`config.mk`:
```
export PLATFORM = ihp-sg13g2
export DESIGN_NAME = mux_scan_nto1
export DESIGN_NICKNAME = d
export VERILOG_FILES = /design/src/rtl/mux_scan_nto1.sv
export SDC_FILE = /design/constraint.sdc
export NUM_CORES = 1
export LEC_CHECK = 0
export ABC_AREA = 1
export BUFFER_PORTS_ARGS = -buffer_cell sg13g2_buf_4
export CORE_AREA = 30 30 93 96
export CTS_CLUSTER_DIAMETER = 120
export CTS_CLUSTER_SIZE = 4
export DETAILED_ROUTE_END_ITERATION = 8
export DIE_AREA = 0 0 123 126
export PLACE_DENSITY_LB_ADDON = 0.08
export SYNTH_ARGS = -nofsm -noshare
export SYNTH_HDL_FRONTEND = slang
export SYNTH_SLANG_ARGS = --single-unit
```
`constraint.sdc`:
```
create_clock -name clk -period 1.2 [get_ports clk]
set_clock_uncertainty 0.05 [all_clocks]
set_input_delay 0.12 -clock clk [delete_from_list [all_inputs] [get_ports clk]]
set_output_delay 0.12 -clock clk [all_outputs]
set_load 0.1 [all_outputs]
```
`src/rtl/mux_scan_nto1.sv`:
```
// Registered N-channel, DW-bit multiplexer with direct-select and auto-scan modes.
// Outputs y/ch are sampled on the strobe edge; valid/wrap are one-cycle registered strobes.
module mux_scan_nto1 #(
  parameter int N_CH  = 16,
  parameter int DW    = 1,
  parameter int DWELL = 4,
  parameter int SEL_W = $clog2(N_CH)
) (
  input  logic                 clk,
  input  logic                 rst,
  input  logic                 en,
  input  logic                 mode,
  input  logic [SEL_W-1:0]     sel,
  input  logic [N_CH*DW-1:0]   inp,
  output logic [DW-1:0]        y,
  output logic [SEL_W-1:0]     ch,
  output logic                 valid,
  output logic                 wrap
);

  localparam int CNT_W = (DWELL > 1) ? $clog2(DWELL) : 1;
  localparam logic [CNT_W-1:0] CNT_LAST = CNT_W'(DWELL - 1);
  localparam logic [SEL_W-1:0] IDX_LAST = SEL_W'(N_CH - 1);

  typedef enum logic [1:0] {
    IDLE   = 2'd0,
    DIRECT = 2'd1,
    SCAN   = 2'd2
  } state_t;

  state_t           state;
  logic [CNT_W-1:0] cnt;
  logic [SEL_W-1:0] idx;

  logic [SEL_W-1:0] rd_addr;
  logic [DW-1:0]    rd_data;
  logic             rd_hit;

  // One read port shared by both modes; out-of-range addresses read as zero
  // and clear rd_hit so that direct mode can suppress valid.
  always_comb begin
    rd_addr = mode ? idx : sel;
    rd_data = '0;
    rd_hit  = 1'b0;
    for (int k = 0; k < N_CH; k++) begin
      if (rd_addr == SEL_W'(k)) begin
        rd_data = inp[k*DW +: DW];
        rd_hit  = 1'b1;
      end
    end
  end

  always_ff @(posedge clk or posedge rst) begin
    if (rst) begin
      state <= IDLE;
      cnt   <= '0;
      idx   <= '0;
      y     <= '0;
      ch    <= '0;
      valid <= 1'b0;
      wrap  <= 1'b0;
    end else begin
      valid <= 1'b0;
      wrap  <= 1'b0;
      if (!en) begin
        state <= IDLE;
        cnt   <= '0;
      end else if (!mode) begin
        state <= DIRECT;
        cnt   <= '0;
        y     <= rd_data;
        ch    <= sel;
        valid <= rd_hit;
      end else if (state != SCAN) begin
        // Entry edge: restart the scan, sample nothing.
        state <= SCAN;
        cnt   <= '0;
        idx   <= '0;
      end else if (cnt == CNT_LAST) begin
        y     <= rd_data;
        ch    <= idx;
        valid <= 1'b1;
        wrap  <= (idx == IDX_LAST);
        cnt   <= '0;
        idx   <= (idx == IDX_LAST) ? '0 : idx + 1'b1;
      end else begin
        cnt <= cnt + 1'b1;
      end
    end
  end

endmodule

```
## Word-level counts from Yosys, hierarchy flattened

Index checks and enable logic that the tools add are counted.

| word-level totals | value |
|---|---|
| register bits | 15 |
| output and inout bits | 7 |
| logic and storage cells | 91 |

| cells by class | value |
|---|---|
| add/subtract/negate cells | 2 |
| equal/unequal tests | 21 |
| multiplexer cells | 57 |
| reductions and logical operators | 4 |

Operators by type and width:

| kind | count |
|---|---|
| 1-bit 2-to-1 mux | 43 |
| 4-bit equality test, second input constant | 9 |
| 4-bit 2-to-1 mux | 7 |
| 4-bit by 3-bit equality test with 1-bit output, second input constant | 4 |
| 2-bit 2-to-1 mux | 7 |
| 4-bit by 2-bit equality test with 1-bit output, second input constant | 2 |
| 3-bit AND reduction | 2 |
| 4-bit by 1-bit adder with 4-bit output, second input constant | 1 |
| 4-bit by 1-bit equality test with 1-bit output, second input constant | 1 |
| 4-bit logical NOT | 1 |
| 2-bit inequality test, second input constant | 2 |
| 3-bit by 2-bit inequality test with 1-bit output, second input constant | 1 |
| 2-bit by 1-bit adder with 2-bit output, second input constant | 1 |
| 2-bit equality test, second input constant | 1 |
| 2-bit by 1-bit inequality test with 1-bit output, second input constant | 1 |
| 2-bit nonzero test | 1 |

## Logic depth before layout (Yosys ltp)

Gate-level depths: netlist of the first run.

| depth | value |
|---|---|
| word-level depth | 21 |
| depth in mapped cells | 11 |
| depth with buffers taken out | 10 |

## Worst setup path after synthesis of the first run

No wires, ideal clock.

| timing | value |
|---|---|
| kind | register to register |
| start | register state[1] |
| end | register y |
| library setup time | 123 ps |
| arrival | 718 ps |
| path slack | 309 ps |
| stages on the path, launching flop included | 9 |
| buffers on the path | 0 |
| clock period less this slack | 891 ps |
| cells stage by stage | dfrbpq_1 -> nor2b_2 -> inv_2 -> nor2_2 -> a21oi_2 -> inv_4 -> nand2_1 -> nor2_2 -> a21oi_2 |

| between the ends | value |
|---|---|
| longest elaborated chain between the ends | 3 |

Ends and longest elaborated chain:

| element | RTL line | text |
|---|---|---|
| from (decl) | 31 | `state_t state;` |
| from (signal assigned) | 55 | `state <= IDLE;` |
| from (signal assigned) | 66 | `state <= IDLE;` |
| from (signal assigned) | 69 | `state <= DIRECT;` |
| 2-bit inequality test | 74 | `end else if (state != SCAN) begin` |
| 2-bit inequality test (no line) | n/a |  |
| 3-bit AND reduction (no line) | n/a |  |
| to (signal assigned) | 71 | `y <= rd_data;` |
| to (signal assigned) | 80 | `y <= rd_data;` |
| to (decl) | 15 | `output logic [DW-1:0] y,` |

No other way between the ends.
A chain may end at the register's enable or synchronous reset.

## Worst setup path after layout of the first run

| timing | value |
|---|---|
| start | register idx[0] |
| end | register y |

| between the ends | value |
|---|---|
| longest elaborated chain between the ends | 21 |

Ends and longest elaborated chain:

| element | RTL line | text |
|---|---|---|
| from (decl) | 33 | `logic [SEL_W-1:0] idx;` |
| from (signal assigned) | 85 | `idx <= (idx == IDX_LAST) ? '0 : idx + 1'b1;` |
| 4-bit 2-to-1 mux * | 42 | `rd_addr = mode ? idx : sel;` |
| 4-bit logical NOT | 46 | `if (rd_addr == SEL_W'(k)) begin` |
| 1-bit 2-to-1 mux (15 in series) | 46 |  |
| 1-bit 2-to-1 mux * | 46 |  |
| 1-bit 2-to-1 mux | 79 | `end else if (cnt == CNT_LAST) begin` |
| 1-bit 2-to-1 mux | 74 |  |
| 1-bit 2-to-1 mux * | 68 | `end else if (!mode) begin` |

Mark *: on every way between the ends. The rest lies on a longest branch, timed or not. The select of a mux whose other input is x is not followed.

==> results of run 1 <==
[worst max-delay path, stage by stage, from the launching register on]
cell	delay (ps)
dfrbpq_1	210
nand2_2	50
nand2_2	90
buf_1	130
nand3_1	90
and2_1	100
a21oi_2	70
nand2_2	60
a21oi_2	60
[synthesized netlist by cell type (all sizes together)]
cell	count	area (um^2)
a21oi	7	79.8
a22oi	2	21.7
and2	2	18.1
buf	2	68.9
dfrbpq	15	735
inv	15	102
mux2	1	18.1
nand2	43	337
nand3	13	118
nand4	1	10.9
nor2	10	87.1
nor2b	2	21.8
nor3	3	27.2
o21ai	4	36.3
or2	1	9.07
[cell type report]
| cell class | instances | area [um^2] | area share [%] |
|---|---|---|---|
| Clock buffer | 5 | 45.4 | 2.12 |
| Clock inverter | 1 | 5.44 | 0.255 |
| Inverter | 15 | 102 | 4.75 |
| Multi-Input combinational cell | 89 | 786 | 36.8 |
| Sequential cell | 15 | 735 | 34.4 |
| Timing Repair Buffer | 34 | 464 | 21.7 |
[stage by stage]
| stage | cell area [um^2] | setup WS, ps | util (%) |
|---|---|---|---|
| CTS | 2140 | 172 | 53.3 |
| floorplan | 1690 | 309 | - |
| global placement | 2090 | 170 | 52.0 |
| global route | 2140 | 97.9 | 53.3 |
| finish | 2140 | 170 | 53.3 |
| detailed placement | 2090 | 130 | 52.0 |
[worst max-delay path by stage]
stage                         startpoint            endpoint  slack, ps  depth (start not counted)
finish                idx[0]$_DFFE_PP0P_       y$_DFFE_PP0P_        170                          8
CTS                   idx[0]$_DFFE_PP0P_       y$_DFFE_PP0P_        170                          8
global placement                    mode       y$_DFFE_PP0P_        170                          9
detailed placement                  mode  idx[1]$_DFFE_PP0P_        130                          8
global route          idx[0]$_DFFE_PP0P_       y$_DFFE_PP0P_        100                          8
floorplan           state[1]$_DFFE_PP0P_       y$_DFFE_PP0P_        310                          8
[registers in the layout (all words and copies together) (netlist names)]
| signal | cells |
|---|---|
| ch | 4 |
| cnt | 2 |
| idx | 4 |
| state | 2 |
| valid | 1 |
| wrap | 1 |
| y | 1 |
[layout by cell type, fill, tap and decap left out]
master,instances
mux2_1,1
nor2_2,4
dfrbpq_1,15
a21oi_1,4
a21oi_2,3
nand2_1,36
buf_2,5
inv_4,1
or2_1,1
nor2b_2,1
inv_8,1
nor3_1,3
nand4_1,1
inv_1,13
nor2b_1,1
buf_4,30
and2_1,2
nand3_1,13
nand2_2,7
o21ai_1,4
inv_2,1
buf_1,4
a22oi_1,2
nor2_1,6
[kinds of logic (layout without fill, tap and decap cells)]
| family | after synthesis | after routing |
|---|---|---|
| mux | 1 | 1 |
| compound gates | 13 | 13 |
| flops | 15 | 15 |
| simple gates | 75 | 75 |
| buf+inv | 17 | 55 |
[layer usage]
metal	global-route usage (%)	up-vias	share of wire, %
Metal1	-	473	-
Metal2	7.29	361	50
Metal3	5.90	18	48
Metal4	0	0	2.1
Metal5	0	-	0
[where the power goes]
part,total [mW],switching (mW),internal [mW]
sequential,0.752,0.0179,0.734
clock,0.196,0.111,0.0848
combinational,0.330,0.214,0.116
==> impl_metrics.toml, run 1 <==
[worst_setup_path]
path_max_fanout = 8
arrival_ps = 1040
worstPathRequired_ps = 1210
r2r-start = "idx[0]$_DFFE_PP0P_"
r2r_cells = 8
r2r_setup_slack_ps = 170
path_class = "reg -> reg"
crit_path_end_kind = "flop"
cp-start-kind = "flop"
timing.rr.end = "y$_DFFE_PP0P_"

[min_path]
min-delay-start = "en"
min_to = "state[0]$_DFFE_PP0P_"
hold_path.class = "in -> reg"
min_path_cells = 2

[synth]
yosys.area_share.simple_pct = 37.2
syn_area_per_cell_um2 = 14.0
synth_cell_types = 23
ys_warn_count = 1
ys_ff_latch = 15
synth-compound-area-share_pct = 8.15
synth_xor_area_share_pct = 0
synth_cells = 121
yosysSeqAreaShare_pct = 43.5
synth.mux.area_fraction_pct = 1.07
synth_area_um2 = 1690
synth_comb_area_leader = "simple AND/OR/NAND/NOR gates"
syn-num-nets = 145

[pwr]
p_leak_nw = 128
ir_drop_mv = 3.63
p_total_mw = 1.28
powerDensity_nw_per_um2 = 598

[floorplanning]
chipHeight_um = 126
pin_count = 31
num_rows = 17
die_area_um2 = 15500
core-area_um2 = 4010
tapCellCount = 0
start_util_pct = 42.2
die_x_um = 123

[global_routing]
grt_overflow = 0
grt_pass1_wl_um = 5400
grtUsageTotal_pct = 3.26
first_global_vias = 883
grt_start_max_net_pins = 9
antenna_found_initial = 0

[finish]
final_nets = 184
areaGrowthSynthToFinish_pct = 26.4
final_cells = 159
fill_cells = 246
drive_gt1_share_pct = 33.3
n_antenna_cell = 0

[clock_network]
cts.clk_slew.worst_paths_ps = 50
cts.sinks = 15
clock_path_buffers = 2
cts_setup_buffers = 0
cts_resized = 0
htree_levels = 2
clock_latency_ps = 180
ctsHoldBuffers = 0
numCtsBuffers = 5
cts_tree = "built"
cts_root_buf = "buf_2"

[routing]
postRouteAntennaNets = 0
wl_metal2_um = 1750
wl_um = 3510
first_pass_iters = 4
route.detailed.drc = 0
metal4WireLength_um = 73
wl_metal3_um = 1690
viasPerCell = 5.36
drt_iter0_markers = 46
num_vias = 852
wl_per_cell_um = 22.1

[placed_design]
gp_congestion = 0.511
dp_hpwl_um = 3060
place_inst = 153
numPortBuffers = 30

[timing]
setup-violations-final = 0
fin_setup_tns_ps = 0
fin_hold_ws_ps = 78.0
period_share_pct = 85.8
slew_headroom_pct = 92.0
fmax_mhz = 971
hold_viol = 0
final-max-slew-violation-count = 0
grt_setup_unrepaired = "no"
drv_fanout = 0
tightest_slew_ps = 200
fin_crit_ps = 1030

[run_status]
status = "complete, no violations"

[job]
cap_violations = 0
No activity file was read; power rests on OpenSTA's default activity.
==> inputs of run 2 (changes only) <==
--- a/config.mk
+++ b/config.mk
@@ -6,12 +6,13 @@
 export NUM_CORES = 1
 export LEC_CHECK = 0
 export ABC_AREA = 1
-export BUFFER_PORTS_ARGS = -buffer_cell sg13g2_buf_4
+export CAP_MARGIN = 20
 export CORE_AREA = 30 30 93 96
 export CTS_CLUSTER_DIAMETER = 120
 export CTS_CLUSTER_SIZE = 4
 export DETAILED_ROUTE_END_ITERATION = 8
 export DIE_AREA = 0 0 123 126
+export DONT_BUFFER_PORTS = 1
 export PLACE_DENSITY_LB_ADDON = 0.08
 export SYNTH_ARGS = -nofsm -noshare
 export SYNTH_HDL_FRONTEND = slang
==> run 2 against run 1 <==
- critical path depth is the same
- sequential power grew 0.8%
- count of clock-buffer cells in the layout is the same
- final area shrank 16%
- maximum frequency shrank 2.3%
- largest cell class unchanged
==> impl_metrics.toml, run 2 (same netlist as run 1, synthesis figures left out) <==
[worst_setup_path]
crit_path_end_kind = "flop"
r2r-start = "idx[0]$_DFFE_PP0P_"
path_class = "reg -> reg"
r2r_setup_slack_ps = 150
timing.rr.end = "y$_DFFE_PP0P_"
crit_buf_inv = 1
critical-path-slowest-cell = "dfrbpq_1"
path_max_fanout = 6
r2r_cells = 8
crit_family = "simple AND/OR/NAND/NOR gates"
critPathMaxStageDelay_ps = 230
arrival_ps = 1080
cp-start-kind = "flop"
path_cells = "nand2_2 -> nand2_2 -> buf_1 -> nand3_1 -> and2_1 -> a21oi_2 -> nand2_2 -> a21oi_2"
cp_common_cell = "nand2_2"
worstPathRequired_ps = 1220

[floorplanning]
tapCellCount = 0
die_x_um = 123
pin_count = 31
die_area_um2 = 15500
start_util_pct = 42.2
core-area_um2 = 4010
chipHeight_um = 126
num_rows = 17

[finish]
fill_cells = 268
top_regs = "ch: 4 flops, idx: 4 flops"
final_nets = 161
drive_gt1_share_pct = 20.6
layout_commonest_cell = "nand2_1"
areaGrowthSynthToFinish_pct = 6.33
utilization_pct = 44.8
n_antenna_cell = 0
most-common-layout-cells = "36 x nand2_1, 15 x dfrbpq_1, 13 x inv_1, 13 x nand3_1, 10 x buf_2"

[timing]
drv_fanout = 0
hold_viol = 0
fmax_mhz = 949
tightest_slew_ps = 421
setup-violations-final = 0
final-max-slew-violation-count = 0
fin_setup_tns_ps = 0
period_share_pct = 87.8
grt_setup_unrepaired = "no"
slew_headroom_pct = 83.2
fin_crit_ps = 1050

[routing]
wl_per_cell_um = 26.6
drt_iter0_markers = 28
route.detailed.drc = 0
viasPerCell = 5.65
first_pass_iters = 4
wl_um = 3610
postRouteAntennaNets = 0
num_vias = 768

[clock_network]
numCtsBuffers = 5
cts_setup_buffers = 0
cts.clk_slew.worst_paths_ps = 50
cts_root_buf = "buf_2"
cts_resized = 0
cts_tree = "built"
htree_levels = 2
ctsHoldBuffers = 3
clock_latency_ps = 190
clock_path_buffers = 2
cts.sinks = 15

[min_path]
min-delay-start = "en"
min_to = "valid$_DFF_PP0_"
min_path_cells = 2
hold_path.class = "in -> reg"

[global_routing]
grt_overflow = 0
grtUsageTotal_pct = 3.31
grt_pass1_wl_um = 5460
antenna_found_initial = 0
first_global_vias = 800
grt_start_max_net_pins = 11

[job]
cap_violations = 0

[placed_design]
numPortBuffers = 0
dp_hpwl_um = 3030
gp_congestion = 0.499

[pwr]
powerDensity_nw_per_um2 = 683
p_total_mw = 1.23
p_leak_nw = 142
ir_drop_mv = 2.34

[run_status]
status = "complete, no violations"
-- run 2: layout make-up --
cell class	instances	area (um^2)	area share, %
inverters	15	102	5.65
flip-flops and latches	15	735	40.9
repair buffers	11	125	6.96
clock buffers	5	45.4	2.52
multi-input cells	89	786	43.7
clock inverters	1	5.44	0.303
-- run 2: how the worst max path moves through the flow --
stage                          from            end  slack [ps]  cells after the start
2_1_floorplan  state[1]$_DFFE_PP0P_  y$_DFFE_PP0P_         310                      8
3_3_place_gp     idx[0]$_DFFE_PP0P_  y$_DFFE_PP0P_         170                      8
3_5_place_dp     idx[0]$_DFFE_PP0P_  y$_DFFE_PP0P_         140                      8
4_1_cts          idx[0]$_DFFE_PP0P_  y$_DFFE_PP0P_         130                      8
5_1_grt          idx[0]$_DFFE_PP0P_  y$_DFFE_PP0P_          40                      8
6_report         idx[0]$_DFFE_PP0P_  y$_DFFE_PP0P_         150                      8
-- run 2: routing by layer --
metal	routed length, um	vias to the layer above	part of all wire (%)	global-route usage, %
Metal1	-	428	-	-
Metal2	1840	336	51	7.83
Metal3	1740	4	48	5.65
Metal4	34	0	0.94	0
Metal5	0	-	0	0
-- run 2: report_power, final --
group          switching [mW]  internal (mW)
clock network           0.116         0.0848
logic                   0.198         0.0704
registers              0.0246          0.734
total                   0.339          0.889
-- run 2: metrics by stage --
step	worst slack [ps]	instances	cell area, um^2	hold WS (ps)
finish	146	136	1800	95.5
global route	39.8	136	1800	91.0
CTS	135	135	1780	3.18
detailed placement	143	126	1680	157
global placement	168	126	1680	154
floorplan	309	121	1690	177
